--- config.mk ---
export PLATFORM = asap7
export DESIGN_NAME = mem_access_unit_flat
export DESIGN_NICKNAME = d
export VERILOG_FILES = /design/src/rtl/mem_access_unit_if.sv /design/src/rtl/mem_access_unit.sv /design/src/flat_wrapper.sv
export SDC_FILE = /design/constraint.sdc
export NUM_CORES = 1
export LEC_CHECK = 0
export ABC_AREA = 0
export BUFFER_PORTS_ARGS = -buffer_cell BUFx3_ASAP7_75t_R
export CORE_ASPECT_RATIO = 0.75
export CORE_MARGIN = 1
export CORE_UTILIZATION = 35
export CORNER = TC
export CTS_CLUSTER_SIZE = 25
export DETAILED_ROUTE_END_ITERATION = 6
export PLACE_DENSITY = 0.72
export RECOVER_POWER = 50
export SETUP_SLACK_MARGIN = 50.0
export SYNTH_ARGS = -nofsm -noshare
export SYNTH_HDL_FRONTEND = slang
export SYNTH_SLANG_ARGS = --single-unit
--- constraint.sdc ---
# times in ps, capacitances in fF
create_clock -name sys_clk -period 375 [get_ports sys_clk]
set_input_delay 18.75 -clock sys_clk [delete_from_list [all_inputs] [get_ports sys_clk]]
set_output_delay 18.75 -clock sys_clk [all_outputs]
set_load 3 [all_outputs]
--- src/rtl/mem_access_unit_if.sv ---
// Data-bus bundle between the MEM-stage access unit and data memory.
// Single-cycle d_ack completes a req/ack transaction.
interface mem_access_unit_if;
  logic        d_req;
  logic        d_we;
  logic [31:0] d_addr;
  logic [31:0] d_wdata;
  logic [3:0]  d_be;
  logic        d_ack;
  logic [31:0] d_rdata;

  modport master (
    output d_req, d_we, d_addr, d_wdata, d_be,
    input  d_ack, d_rdata
  );

  modport slave (
    input  d_req, d_we, d_addr, d_wdata, d_be,
    output d_ack, d_rdata
  );
endinterface

--- src/rtl/mem_access_unit.sv ---
// MEM-stage data-bus controller: req/ack loads/stores, lane steering, hold.
// Optional MEM_MISALIGN_CHECK_EN: misaligned H/W trap via misalign_o.
module mem_access_unit #(
  parameter int unsigned BUS_TIMEOUT = 64
) (
  input  logic        sys_clk,
  input  logic        sys_rst,
  input  logic        flag_flush,
  input  logic [14:0] mem_ctrl_i,
  input  logic [31:0] result_i,
  input  logic [31:0] reg2_r_data_i,
  input  logic [1:0]  wb_ctrl_i,
  input  logic [4:0]  mem_Rd_i,
  input  logic [31:0] inst_addr_i,
  mem_access_unit_if.master bus,
  output logic        hold_req_o,
  output logic [31:0] wb_data_o,
  output logic [1:0]  wb_ctrl_o,
  output logic [4:0]  mem_Rd_o,
  output logic [31:0] inst_addr_o,
  output logic        bus_err_o
`ifdef MEM_MISALIGN_CHECK_EN
  ,
  output logic        misalign_o
`endif
);

  typedef enum logic [1:0] {
    IDLE = 2'd0,
    REQ  = 2'd1,
    RESP = 2'd2
  } state_t;

  state_t state, state_n;

  logic        req_q;
  logic        we_q;
  logic [31:0] addr_q;
  logic [31:0] wdata_q;
  logic [3:0]  be_q;
  logic [31:0] load_data;
  logic [7:0]  cnt;
  logic        kill;
  logic        err_q;

  logic [2:0]  f3;
  logic [1:0]  a;
  logic        is_b;
  logic        is_h;
  logic        is_w;
  logic        acc_raw;
  logic        mis;
  logic        acc;
  logic        tmo;
  logic [3:0]  be_c;
  logic [31:0] wdata_c;
  logic [31:0] rsh;
  logic [15:0] half;
  logic [31:0] ld_ext;

  logic unused;
  assign unused = ^mem_ctrl_i[14:5];

  assign f3   = mem_ctrl_i[4:2];
  assign a    = result_i[1:0];
  assign is_b = (f3[1:0] == 2'b00);
  assign is_h = (f3[1:0] == 2'b01);
  assign is_w = ~is_b & ~is_h;

  assign acc_raw = (mem_ctrl_i[0] | mem_ctrl_i[1]) & ~flag_flush;

`ifdef MEM_MISALIGN_CHECK_EN
  assign mis = acc_raw & (state == IDLE) &
               ((is_h & a[0]) | (is_w & (|a)));
  assign misalign_o = mis;
`else
  assign mis = 1'b0;
`endif

  assign acc = acc_raw & ~mis;
  assign tmo = (cnt == 8'(BUS_TIMEOUT - 1));

  always_comb begin
    be_c    = 4'b1111;
    wdata_c = reg2_r_data_i;
    unique case (1'b1)
      is_b: begin
        be_c    = 4'b0001 << a;
        wdata_c = {4{reg2_r_data_i[7:0]}};
      end
      is_h: begin
        be_c    = a[1] ? 4'b1100 : 4'b0011;
        wdata_c = {2{reg2_r_data_i[15:0]}};
      end
      default: begin
        be_c    = 4'b1111;
        wdata_c = reg2_r_data_i;
      end
    endcase
  end

  // Lane select uses the live address: EX/MEM is frozen while we hold.
  assign rsh  = bus.d_rdata >> {a, 3'b000};
  assign half = a[1] ? bus.d_rdata[31:16] : bus.d_rdata[15:0];

  always_comb begin
    ld_ext = bus.d_rdata;
    unique case (1'b1)
      is_b:
        ld_ext = f3[2] ? {24'd0, rsh[7:0]}
                       : {{24{rsh[7]}}, rsh[7:0]};
      is_h:
        ld_ext = f3[2] ? {16'd0, half}
                       : {{16{half[15]}}, half};
      default:
        ld_ext = bus.d_rdata;
    endcase
  end

  always_ff @(posedge sys_clk) begin
    if (sys_rst) state <= IDLE;
    else         state <= state_n;
  end

  always_comb begin
    state_n = state;
    unique case (state)
      IDLE: if (acc) state_n = REQ;
      REQ:  if (bus.d_ack | tmo) state_n = RESP;
      RESP: state_n = IDLE;
      default: state_n = IDLE;
    endcase
  end

  always_ff @(posedge sys_clk) begin
    if (sys_rst) begin
      req_q     <= 1'b0;
      we_q      <= 1'b0;
      addr_q    <= 32'd0;
      wdata_q   <= 32'd0;
      be_q      <= 4'd0;
      load_data <= 32'd0;
      cnt       <= 8'd0;
      kill      <= 1'b0;
      err_q     <= 1'b0;
    end else begin
      err_q <= 1'b0;
      unique case (state)
        IDLE: begin
          if (acc) begin
            req_q   <= 1'b1;
            we_q    <= mem_ctrl_i[1];
            addr_q  <= {result_i[31:2], 2'b00};
            be_q    <= be_c;
            wdata_q <= wdata_c;
          end
        end
        REQ: begin
          cnt <= cnt + 8'd1;
          if (flag_flush) kill <= 1'b1;
          if (bus.d_ack) begin
            load_data <= ld_ext;
            req_q     <= 1'b0;
          end else if (tmo) begin
            load_data <= 32'd0;
            req_q     <= 1'b0;
            err_q     <= 1'b1;
            kill      <= 1'b1;
          end
        end
        RESP: begin
          cnt  <= 8'd0;
          kill <= 1'b0;
        end
        default: ;
      endcase
    end
  end

  assign bus.d_req   = req_q;
  assign bus.d_we    = we_q;
  assign bus.d_addr  = addr_q;
  assign bus.d_wdata = wdata_q;
  assign bus.d_be    = be_q;

  assign hold_req_o  = ((state == IDLE) & acc) | (state == REQ);
  assign wb_data_o   = ((state == RESP) & wb_ctrl_i[1]) ? load_data
                                                        : result_i;
  assign wb_ctrl_o   = (kill | flag_flush | mis) ? 2'b00 : wb_ctrl_i;
  assign mem_Rd_o    = mem_Rd_i;
  assign inst_addr_o = inst_addr_i;
  assign bus_err_o   = err_q;

endmodule

--- src/flat_wrapper.sv ---
// flat-port wrapper written by rule: the top's interface ports become plain ports
module mem_access_unit_flat 
#(
  parameter int unsigned BUS_TIMEOUT = 64
)
  (sys_clk, sys_rst, flag_flush, mem_ctrl_i, result_i, reg2_r_data_i, wb_ctrl_i, mem_Rd_i, inst_addr_i, hold_req_o, wb_data_o, wb_ctrl_o, mem_Rd_o, inst_addr_o, bus_err_o, bus_d_req, bus_d_we, bus_d_addr, bus_d_wdata, bus_d_be, bus_d_ack, bus_d_rdata);
  mem_access_unit_if bus_i ();
  input  logic sys_clk;
  input  logic sys_rst;
  input  logic flag_flush;
  input  logic [14:0] mem_ctrl_i;
  input  logic [31:0] result_i;
  input  logic [31:0] reg2_r_data_i;
  input  logic [1:0] wb_ctrl_i;
  input  logic [4:0] mem_Rd_i;
  input  logic [31:0] inst_addr_i;
  output logic hold_req_o;
  output logic [31:0] wb_data_o;
  output logic [1:0] wb_ctrl_o;
  output logic [4:0] mem_Rd_o;
  output logic [31:0] inst_addr_o;
  output logic bus_err_o;
  output wire logic [$bits(bus_i.d_req)-1:0] bus_d_req;
  output wire logic [$bits(bus_i.d_we)-1:0] bus_d_we;
  output wire logic [$bits(bus_i.d_addr)-1:0] bus_d_addr;
  output wire logic [$bits(bus_i.d_wdata)-1:0] bus_d_wdata;
  output wire logic [$bits(bus_i.d_be)-1:0] bus_d_be;
  input wire logic [$bits(bus_i.d_ack)-1:0] bus_d_ack;
  input wire logic [$bits(bus_i.d_rdata)-1:0] bus_d_rdata;
  assign bus_d_req = bus_i.d_req;
  assign bus_d_we = bus_i.d_we;
  assign bus_d_addr = bus_i.d_addr;
  assign bus_d_wdata = bus_i.d_wdata;
  assign bus_d_be = bus_i.d_be;
  assign bus_i.d_ack = bus_d_ack;
  assign bus_i.d_rdata = bus_d_rdata;
  mem_access_unit #(.BUS_TIMEOUT(BUS_TIMEOUT)) u_core (.sys_clk(sys_clk), .sys_rst(sys_rst), .flag_flush(flag_flush), .mem_ctrl_i(mem_ctrl_i), .result_i(result_i), .reg2_r_data_i(reg2_r_data_i), .wb_ctrl_i(wb_ctrl_i), .mem_Rd_i(mem_Rd_i), .inst_addr_i(inst_addr_i), .bus(bus_i), .hold_req_o(hold_req_o), .wb_data_o(wb_data_o), .wb_ctrl_o(wb_ctrl_o), .mem_Rd_o(mem_Rd_o), .inst_addr_o(inst_addr_o), .bus_err_o(bus_err_o));
endmodule
Word level (Yosys, flattened, before mapping):

Index checks and enable logic that the tools add are counted.

* logic and storage cells: 63
* memories: 0
* ROM bits: 0
* RAM bits: 0
* output and inout bits: 143
* input port bits: 154
* latch bits: 0
* flip-flop bits (word level): 112

* $add $sub $neg: 1
* multiplexer cells: 24
* multipliers: 0
* magnitude comparators: 0
* shift-type cells: 2
* bitwise logic cells: 9
* reduce and logical (&&, ||, !) cells: 10
* eq/ne operators: 7
* div/mod/pow operators: 0

Operators with widths (number)
* $mux W32: 5
* $pmux W32 S2: 2
* $shr A32 B5 Y8: 1
* $mux W16: 1
* $pmux W8 S2: 1
* $add A8 B1 Y8 const B: 1
* $eq A8 B6 Y1 const B: 1
* $pmux W4 S2: 1
* $mux W1: 7
* $mux W2: 3
* $reduce_and A2 Y1: 3
* $reduce_bool A2 Y1: 3
* $eq A2 B1 Y1 const B: 2
* $logic_not A2 Y1: 2
* $mux W4: 1
* $ne A2 B1 Y1 const B: 2
* $or A1 B1 Y1: 4
* $pmux W1 S2: 2
* $pmux W2 S2: 1
* $shl A1 B2 Y4 const A: 1
* $and A1 B1 Y1: 3
* $ne A3 B2 Y1 const B: 1
* $reduce_and A3 Y1: 1
* $reduce_or A3 Y1: 1
* 2 further kinds: 3

Depth between registers and ports, before layout:

Gate-level depths: netlist (run 1).

* depth after elaboration: 4
* mapped depth: 8
* gate-level depth less buffers: 5

Least setup slack after synthesis (run 1):

No wires, ideal clock.

* path kind: register -> register
* start: reg u_core.cnt[2]
* end: reg u_core.load_data[10]
* required time: 369.2 ps
* setup slack: 103.5 ps
* clock period less this slack: 271.5 ps
* path buffers: 1
* cell stages (with the launch flop): 7
* setup time: 5.8 ps
* data arrival time: 265.7 ps
* cell sequence: DFFHQNx1 OR5x1 OR4x1 NAND2x1 AOI21x1 BUFx2 AO22x2

* cells in the longest elaborated chain, start to end: 3

Ends and longest elaborated chain
* from (decl): RTL line mem_access_unit.sv:42 `logic [7:0] cnt;`
* from (signal assigned): RTL line mem_access_unit.sv:159 `cnt <= cnt + 8'd1;`
* $eq A8 B6 Y1: RTL line mem_access_unit.sv:81 `assign tmo = (cnt == 8'(BUS_TIMEOUT - 1));`
* $reduce_bool A2 Y1 (no line)
* $reduce_and A2 Y1 (no line)
* to (signal assigned): RTL line mem_access_unit.sv:162 `load_data <= ld_ext;`
* to (decl): RTL line mem_access_unit.sv:41 `logic [31:0] load_data;`

No other way between the ends.
A chain may end at the register's enable or synchronous reset.

Final worst setup path (run 1):

* start: reg u_core.state[0]
* end: reg u_core.wdata_q[7] (netlist: u_core.bus.d_wdata[7])

* cells in the longest elaborated chain, start to end: 2

Ends and longest elaborated chain
* from (decl): RTL line mem_access_unit.sv:34 `state_t state, state_n;`
* from (signal assigned): RTL line mem_access_unit.sv:122 `else state <= state_n;`
* $logic_not A2 Y1: RTL line mem_access_unit.sv:148 `unique case (state)`
* $reduce_and A2 Y1 (no line)
* to (signal assigned): RTL line mem_access_unit.sv:155 `wdata_q <= wdata_c;`
* to (decl): RTL line mem_access_unit.sv:39 `logic [31:0] wdata_q;`

No other way between the ends.

==> results of run 1 <==
cell families after synthesis:
group                     after synthesis  synth area share, %
AOI/OAI and AO/OA                     225                 28.2
xor gates and xnor gates                1                0.177
DFF                                   112                 36.1
buffers and inverters                 211                 13.4
other                                   1               0.0483
and+or+nand+nor                       227                 22.1
state kept, by name, summed over array words and instances, names as in the netlist:
signal and count:
u_core.bus.d_wdata 32, u_core.load_data 32, u_core.bus.d_addr 30, u_core.cnt 8, u_core.bus.d_be 4, u_core.state 2
u_core.bus.d_req 1, u_core.bus.d_we 1, u_core.bus_err_o 1, u_core.kill 1
Yosys cell counts, types with 15 or more instances:
library cell / n
OA211x2: 57
AO21x1: 60
NAND2x1: 25
NOR2x1: 16
AND3x1: 43
OR3x1: 27
OA21x2: 36
AO32x1: 16
DFFHQNx1: 112
AO221x1: 15
AND2x2: 54
INVx1: 116
OR2x2: 55
BUFx2: 88
AO22x1: 16
final timing paths:
kind | startpoint | endpoint | slack (ps)
worst max-delay path | u_core.state[0] | u_core.bus.d_wdata[7] | 61
worst min-delay path | bus_d_ack | u_core.state[1] | 5
worst max register to register | u_core.state[0] | u_core.bus.d_wdata[7] | 61
worst min register to register | u_core.load_data[20] | u_core.load_data[20] | 62
report_power, final:
group	switching [mW]	total [mW]	internal, mW
registers	0.00950	0.391	0.382
clock network	0.121	0.178	0.0571
logic	0.119	0.248	0.129
total	0.249	0.817	0.568
layout by cell type (no fill, tap or decap), types with 24 or more instances in the layout:
cell type / instances
AND2x2: 54
AND3x1: 43
AO21x1: 60
BUFx2: 159
BUFx3: 148
DFFHQNx1: 111
INVx1: 114
NAND2x1: 24
OA211x2: 57
OA21x2: 36
OR2x2: 55
OR3x1: 27
repair_timing:
item	in CTS	in global routing
setup endpoints to repair	33	19
gates cloned	1	0
hold buffers	84	1
resized for setup	12	1
endpoints found under the hold margin	83	1
setup buffers	1	3
pin swaps	0	0
final cells by class:
| cell class | count | area, sq um | share of cell area, % |
|---|---|---|---|
| clock buffers | 11 | 1.11 | 0.978 |
| clock inverters | 4 | 0.365 | 0.322 |
| inverters | 117 | 5.16 | 4.56 |
| multi-input cells | 453 | 45.7 | 40.4 |
| flip-flops and latches | 112 | 32.7 | 28.8 |
| well taps | 102 | 2.97 | 2.63 |
| tie cells | 2 | 0.0875 | 0.0772 |
| repair buffers | 311 | 25.2 | 22.2 |
per-layer routing:
layer	vias to the layer above	part of all wire, %	track usage, %
M1	3056	-	-
M2	4055	40	22.9
M3	606	41	16.3
M5	24	6.1	3.17
M4	181	13	3.68
M6	0	0.077	0.208
M7	-	0	0
critical path, delay by kind of cell, from the launching register on:
kind / cells / cell delay [ps]
buf+inv: 2 / 76
compound gates: 2 / 95
simple gates: 1 / 38
flops: 1 / 70
==> results.md, run 1 <==
- Non-filler cells, final: 1,112
- #FFs+latches synth: 112
- Die X: 20.6 microns
- DRT Wirelength: 2600 microns
- CP endpoint kind: flip-flop
- Fillers: 1,334
- Reg2reg path depth: 5
- Critical-path cell list: BUFx2 > AND3x1 > OA21x2 > BUFx6f > OA211x2
- Via count: 7,922
- Clock Latency Late Sink: 68 ps
- Pre-CTS setup slack: 57.5 ps
- Fin worst setup slack: 61.2 ps
- Area growth syn-to-layout: 25.2%
- Max frequency: 3190 MHz
- Synthesized area: 90.5 sq um
- Die area: 328 sq um
- Max_cap viols: 0
- DP Cell Count: 1,007
- Fin. max-slew vios: 0
- Most used DFF post-synth: DFFHQNx1
- Ys async rst share: 0%
- 1st-iter DRT viols: 190
- Sequential element share of the synthesized area: 36.1%
- Post-Route Utilization: 44.4%
- Post-route ant nets: 0
- Largest net degree at the start of global routing: 71
- M2 WL: 1030 microns
- CTS Buf Count: 9
- DR vias/cell: 7.12
- Io pins: 297
- WHS Path Cells: 5
- GRT overflow: 0
- Area leader, netlist: DFFHQNx1
- Worst-Margin Slew: 214 ps
- Critical path's slowest cell: DFFHQNx2
- DRT Pass-1 Iters: 4
- Status: complete, no violations
- GRT Util Overall: 9.41%
- WS Path Type: flip-flop to flip-flop
- Final HPWL DP: 1890 microns
- WP data required: 430 ps
- Die height: 15.9 microns
- H-tree levels: 3
- Post-DR wirelength/cell: 2.34 microns
- Crit share post-route: 83.7%
- Max incr delay on CP: 70 ps
- Placed Area: 106 sq um
- # nets final: 1,160
- Antenna Cells: 0
- Post-route cell area: 113 sq um
- M4 WL post-DR: 343 microns
- Yosys warns: 1
- Total Neg Setup Slack: 0 ps
- Core area: 255 sq um
- Clk root buf: BUFx4
- Hold Path Class: input pin to flip-flop
- Final setup vio count: 0
- Post-synthesis cell count: 777
- Starting density of the core: 35.5%
- Row cnt: 51
- DR DRC count: 0
- Synth cell types: 29
- Share of layout cells above drive strength 1: 54.9%
- Synth Area per Inst: 0.116 sq um
- Global-route wire length before repair: 3850 microns
- Clk buf depth: 2
- CTS tree: done
- Power Total: 817 uW
- WL M3: 1060 microns
- Power Dens Cells: 7210 nW/um^2
- Min Hold Slack: 4.60 ps
- Number of port buffers: 210
- Synth top area share: 36.1%
- Hold Fails Final Rpt: 0
- Area contributors post-synth: DFFHQNx1, OA211x2, BUFx2, AO21x1, INVx1
- # clock sinks: 112
- Leakage: 104 nW
- Max-slew headroom: 33.1%
- Worst Path Max Fanout: 34
- Period minus WS final: 314 ps
- Setup skew after layout: 4.89 ps
- CP startpoint kind: flip-flop
- Worst Path Arrival: 368 ps
- Worst vdd ir: 2.52 mV
- Unrepaired setup endpoints after global routing: false
- Reg clk slew, reported paths: 32 ps
- Placer Congestion: 0.586
- Vias in the first global route: 7,102
(Power assumes the default switching activity.)
==> run 2, diff against run 1 <==
--- a/config.mk
+++ b/config.mk
@@ -13,7 +13,7 @@
 export CORNER = TC
 export CTS_CLUSTER_SIZE = 25
 export DETAILED_ROUTE_END_ITERATION = 6
-export PLACE_DENSITY = 0.72
+export PLACE_DENSITY = 0.74
 export RECOVER_POWER = 50
 export SETUP_SLACK_MARGIN = 50.0
 export SYNTH_ARGS = -nofsm -noshare
==> constraint.sdc (replaced) <==
# times in ps, capacitances in fF
create_clock -name sys_clk -period 280 [get_ports sys_clk]
set_input_delay 14 -clock sys_clk [delete_from_list [all_inputs] [get_ports sys_clk]]
set_output_delay 14 -clock sys_clk [all_outputs]
set_load 3 [all_outputs]
==> results.md, run 2 (synthesized netlist as in run 1, its figures left out) <==
- Fin. max-slew vios: 0 (unchanged)
- Failing checks: setup timing
- Max frequency: 3410 MHz
- DP Cell Count: 1,021 (+1.4%)
- Die area: 328 sq um (unchanged)
- Sequential group share of total power: 42.7% (-5.2 points)
- Post-Route Utilization: 50.0% (+5.6 points)
- Starting density of the core: 35.5% (unchanged)
- Via count: 8,577 (+8.3%)
- Hold Fails Final Rpt: 0 (unchanged)
- Worst Path Arrival: 280 ps (-89 ps)
- Non-filler cells, final: 1,211 (+8.9%)
- # clock sinks: 112 (unchanged)
- Largest net degree at the start of global routing: 57 (-20%)
- Worst-Margin Slew: 119 ps (-95.6 ps)
- Io pins: 297 (unchanged)
- Placed Area: 108 sq um (+1.6%)
- Combinational share of power: 32.9% (+2.6 points)
- # nets final: 1,258 (+8.4%)
- Area growth syn-to-layout: 41.0%
- Post-route ant nets: 0 (unchanged)
- Share of layout cells above drive strength 1: 61.1% (+6.3 points)
- CP endpoint kind: output port
- Max-slew headroom: 62.9% (+30 points)
- Row cnt: 51 (unchanged)
- Fin worst setup slack: -13.6 ps (-74.9 ps)
- Switching share of power: 30.1% (-0.35 points)
- GRT Util Overall: 10.3% (+0.89 points)
- Vias in the first global route: 7,541 (+6.2%)
- GRT overflow: 0 (unchanged)
- Post-route cell area: 128 sq um (+13%)
- Clk root buf: BUFx4
- 1st-iter DRT viols: 215 (+13%)
- Worst Path Max Fanout: 7 (-79%)
- Commonest non-fill, non-tap cell in the layout: BUFx3
- Clk buf depth: 2 (unchanged)
- Final HPWL DP: 1910 microns (+0.90%)
- Setup skew after layout: 6.95 ps (+2.06 ps)
- Unrepaired setup endpoints after global routing: true
- DR vias/cell: 7.08 (-0.58%)
- DRT Wirelength: 2940 microns (+13%)
- Max_cap viols: 0 (unchanged)
- Status: complete, but fails checks
- Critical path's slowest cell: DFFHQNx1
- Worst vdd ir: 5.22 mV (+110%)
- CTS tree: done
- Min Hold Slack: 3.00 ps (-1.60 ps)
- Placer Congestion: 0.558 (-4.7%)
- CTS Buf Count: 9 (unchanged)
- Pre-CTS setup slack: 15.4 ps (-42.1 ps)
- Core area: 255 sq um (unchanged)
- DR DRC count: 0 (unchanged)
- Max incr delay on CP: 63 ps (-7 ps)
- Antenna Cells: 0 (unchanged)
- WS Path Type: flip-flop to output port
- Die X: 20.6 microns (unchanged)
- Global-route wire length before repair: 4160 microns (+8.2%)
- Int Pwr: 860 uW (+51%)
- Critical-path cell list: INVx2 > AND2x4 > NAND2x2 > BUFx6f > AO21x1 > BUFx3
- Crit path max-delay family: buffers and inverters
- H-tree levels: 3 (unchanged)
- Most frequent cells in the layout: BUFx3, BUFx2, INVx1
- Post-DR wirelength/cell: 2.43 microns (+4.1%)
- Hold Path Class: input pin to flip-flop
- Power Dens Cells: 9650 nW/um^2 (+34%)
- Fillers: 1,251 (-6.2%)
- Crit share post-route: 105%
- DRT Pass-1 Iters: 4 (unchanged)
- Leakage: 127 nW (+22%)
- Part of the power in the clock network: 24.4% (+2.7 points)
- Period minus WS final: 294 ps
- Buf+Inv Stages, Crit Path: 3 (+1)
- CP startpoint kind: flip-flop
- Die height: 15.9 microns (unchanged)
- Reg clk slew, reported paths: 35 ps (+3 ps)
- NetSw: 371 uW (+49%)
- Number of port buffers: 210 (unchanged)
- Final setup vio count: 38 (+38)
- WP data required: 266 ps (-164 ps)
- Clock Latency Late Sink: 70 ps (+3 ps)
[run 2: worst paths after layout]
path	slack [ps]	to	start	depth (start not counted)
setup / recovery	-14	wb_data_o[28]	u_core.state[1]	6
hold / removal	3	u_core.bus.d_wdata[31]	reg2_r_data_i[7]	4
setup reg to reg	-3	u_core.load_data[29]	u_core.cnt[2]	7
hold reg to reg	62	u_core.load_data[21]	u_core.load_data[21]	2
[run 2: area by class of cell]
class / instances / area [sq um] / area share, %
well taps: 102 / 2.97 / 2.33
multi-input cells: 453 / 47.2 / 37.0
inverters: 117 / 5.19 / 4.07
clock buffers: 12 / 1.68 / 1.31
tie cells: 2 / 0.0875 / 0.0685
flip-flops and latches: 112 / 32.7 / 25.6
clock inverters: 4 / 0.831 / 0.651
repair buffers: 409 / 37.0 / 29.0
[run 2: timing repair]
action                     4_1_cts  5_1_grt
hold endpoints to repair        89       19
setup buffers                   18       12
pin swaps                       35       18
gates resized for setup         84       21
hold buffers                   108       17
gates cloned                    16        3
setup endpoints to repair      134      138
[run 2: worst reg2reg max path: cells and delay by family, from the launching register on]
family | cells | stage delay (ps)
buffers and inverters | 2 | 44
DFF | 1 | 60
and+or+nand+nor | 3 | 125
AOI/OAI and AO/OA | 2 | 54
[run 2: per-layer routing]
metal / wire length, microns / global-route usage [%] / vias up / part of all wire (%)
M6: 3 / 0.208 / 0 / 0.10
M5: 148 / 3.05 / 26 / 5.0
M3: 1260 / 18.6 / 705 / 43
M7: 0 / 0 / - / 0
M2: 1130 / 24.9 / 4406 / 38
M4: 404 / 3.77 / 187 / 14
M1: - / - / 3253 / -
[run 2: per-stage QoR]
stage / setup TNS [ps] / total power [mW]
floorplan: 0 / 0.778
global placement: 0 / 0.866
detailed placement: 0 / 0.868
CTS: -384 / 1.23
global route: -723 / 1.26
finish: -366 / 1.23
[run 2: power by group through the flow]
stage               sequential [mW]  combinational (mW)  clock [mW]
floorplan                     0.544               0.234           0
global placement              0.544               0.322           0
detailed placement            0.544               0.324           0
CTS                           0.526               0.396       0.303
global route                  0.527               0.419       0.317
finish                        0.525               0.405       0.301
==> run 3, diff against run 2 <==
--- a/config.mk
+++ b/config.mk
@@ -13,6 +13,7 @@
 export CORNER = TC
 export CTS_CLUSTER_SIZE = 25
 export DETAILED_ROUTE_END_ITERATION = 6
+export MAX_ROUTING_LAYER = M5
 export PLACE_DENSITY = 0.74
 export RECOVER_POWER = 50
 export SETUP_SLACK_MARGIN = 50.0
==> results.md, run 3 (synthesized netlist as in run 1, its figures left out) <==
- Multi-input gate area: 47.3 sq um (+0.22%)
- M3 usage: 19.1% (+0.52 points)
- Max incr delay on CP: 62 ps (-2 ps)
- # nets final: 1,238 (-1.6%)
- GR Util M4: 3.51% (-0.26 points)
- Area growth syn-to-layout: 40.1%
- Max-slew headroom: 65.1% (+2.2 points)
- Antenna Cells: 0 (unchanged)
- Number of port buffers: 210 (unchanged)
- Clk buf depth: 2 (unchanged)
- Worst Path Max Fanout: 17 (+10)
- Placer Congestion: 0.606 (+8.6%)
- 1st-iter DRT viols: 254 (+18%)
- Period minus WS final: 289 ps (-4.34 ps)
- Starting density of the core: 35.5% (unchanged)
- Final setup vio count: 39 (+2.6%)
- Post-DR wirelength/cell: 2.46 microns (+1.2%)
- CTS Buf Count: 9 (unchanged)
- Most frequent cells in the layout: BUFx3, BUFx2, INVx1
- Largest net degree at the start of global routing: 57 (unchanged)
- Max_cap viols: 0 (unchanged)
- Via count: 8,610 (+0.38%)
- Critical-path cell list: INVx2 > AND2x4 > BUFx6f > AND3x1 > AO21x1 > BUFx3
- CTS tree: done
- Final HPWL DP: 1920 microns (+0.55%)
- DRT Wirelength: 2930 microns (-0.54%)
- WS Path Type: flip-flop to output port
- Global-route wire length before repair: 4240 microns (+1.9%)
- DR vias/cell: 7.24 (+2.2%)
- Buf+Inv Stages, Crit Path: 3 (unchanged)
- Fin. max-slew vios: 0 (unchanged)
- Row cnt: 51 (unchanged)
- Crit path max-delay family: buffers and inverters
- Critical path's slowest cell: DFFHQNx1
- Fillers: 1,256 (+0.40%)
- Hold Fails Final Rpt: 0 (unchanged)
- GRT busiest layer: M2
- Max frequency: 3460 MHz (+1.5%)
- Worst vdd ir: 3.72 mV (-29%)
- Clk root buf: BUFx4
- Post-route ant nets: 0 (unchanged)
- GRT overflow: 0 (unchanged)
- Crit share post-route: 103% (-1.6 points)
- Die X: 20.6 microns (unchanged)
- Die height: 15.9 microns (unchanged)
- Setup skew after layout: 5.70 ps (-1.25 ps)
- Failing checks: setup timing
- DR DRC count: 0 (unchanged)
- CP endpoint kind: output port
- Worst Path Arrival: 275 ps (-4 ps)
- Worst-Margin Slew: 112 ps (-6.94 ps)
- Vias in the first global route: 7,654 (+1.5%)
- DRT Pass-1 Iters: 4 (unchanged)
- Io pins: 297 (unchanged)
- Commonest non-fill, non-tap cell in the layout: BUFx3
- Register area: 32.7 sq um (unchanged)
- CP startpoint kind: flip-flop
- Die area: 328 sq um (unchanged)
- WP data required: 266 ps (about the same)
- Reg clk slew, reported paths: 32 ps (-3 ps)
- H-tree levels: 3 (unchanged)
- Leakage: 127 nW (+0.22%)
- Min Hold Slack: 2.08 ps (-0.920 ps)
- Core area: 255 sq um (unchanged)
- # clock sinks: 112 (unchanged)
- Total Neg Setup Slack: -171 ps (+195 ps)
- GRT Util Overall: 13.6% (+3.3 points)
- Status: complete, but fails checks
- Unrepaired setup endpoints after global routing: true
- Grt M2 use: 25.7% (+0.84 points)
- Hold Path Class: input pin to flip-flop
- Fin worst setup slack: -9.30 ps (+4.34 ps)
- Share of layout cells above drive strength 1: 60.5% (-0.66 points)
- Clock Latency Late Sink: 70 ps (about the same)
- Power Dens Cells: 9610 nW/um^2 (-0.45%)
==> run 3: cell types whose count changed in the layout (fill, tap and decap cells not counted), sizes merged <==
cell     delta
CKINVDC     -2
BUF        -20
AND2        +1
==> run 3: metrics by stage <==
stage               cells  setup WS, ps  utilization (%)  area, sq um  power [mW]
CTS                  1167         -5.09             48.7          124        1.21
global placement     1021          17.1             42.2          108       0.866
finish               1190         -9.30             49.7          127        1.22
floorplan             778          14.5                -         91.5       0.778
detailed placement   1021          15.1             42.2          108       0.868
global route         1190         -17.4             49.7          127        1.25
==> run 3: layout make-up <==
| type | instances | share of cell area (%) |
|---|---|---|
| inverter | 117 | 4.11 |
| clock buffer | 13 | 1.31 |
| timing repair buffer | 388 | 28.9 |
| tap | 102 | 2.35 |
| sequential | 112 | 25.8 |
| multi-input combinational | 454 | 37.3 |
| clock inverter | 2 | 0.184 |
| tie | 2 | 0.0690 |
==> run 3: path summary, 6_finish.rpt <==
| path | from | cells past startpoint | slack, ps | to |
|---|---|---|---|---|
| worst min register to register | u_core.load_data[20] | 2 | 62 | u_core.load_data[20] |
| worst min-delay path | mem_ctrl_i[0] | 5 | 2 | u_core.bus.d_we |
| worst max register to register | u_core.state[0] | 9 | -3 | u_core.bus.d_be[2] |
| worst max-delay path | u_core.state[1] | 6 | -9 | wb_data_o[6] |
==> run 3: power by group <==
group | internal (mW) | leakage [nW] | switching, mW
combinational | 0.229 | 99.9 | 0.182
sequential | 0.511 | 25.0 | 0.0143
clock | 0.116 | 2.44 | 0.165
total | 0.856 | 127 | 0.361
==> run 3: layer usage <==
| layer | part of all wire [%] | routed length [microns] | vias up |
|---|---|---|---|
| M1 | - | - | 3213 |
| M2 | 39 | 1160 | 4464 |
| M4 | 13 | 378 | 217 |
| M6 | 0 | 0 | 0 |
| M5 | 5.2 | 153 | 0 |
| M7 | 0 | 0 | - |
| M3 | 42 | 1240 | 716 |
==> run 3: timing repair <==
item | 4_1_cts | 5_1_grt
hold endpoints to repair | 89 | 10
setup endpoints to repair | 134 | 140
hold buffers | 91 | 14
setup buffers | 22 | 6
gates cloned | 18 | 3
resized for setup | 96 | 25
pin swaps | 39 | 19
==> run 3: worst register-to-register path, delay by kind of cell, from the launching register on <==
family          cells  stage delay [ps]
compound gates      1               19
buf+inv             5              102
flops               1               69
simple gates        3               82
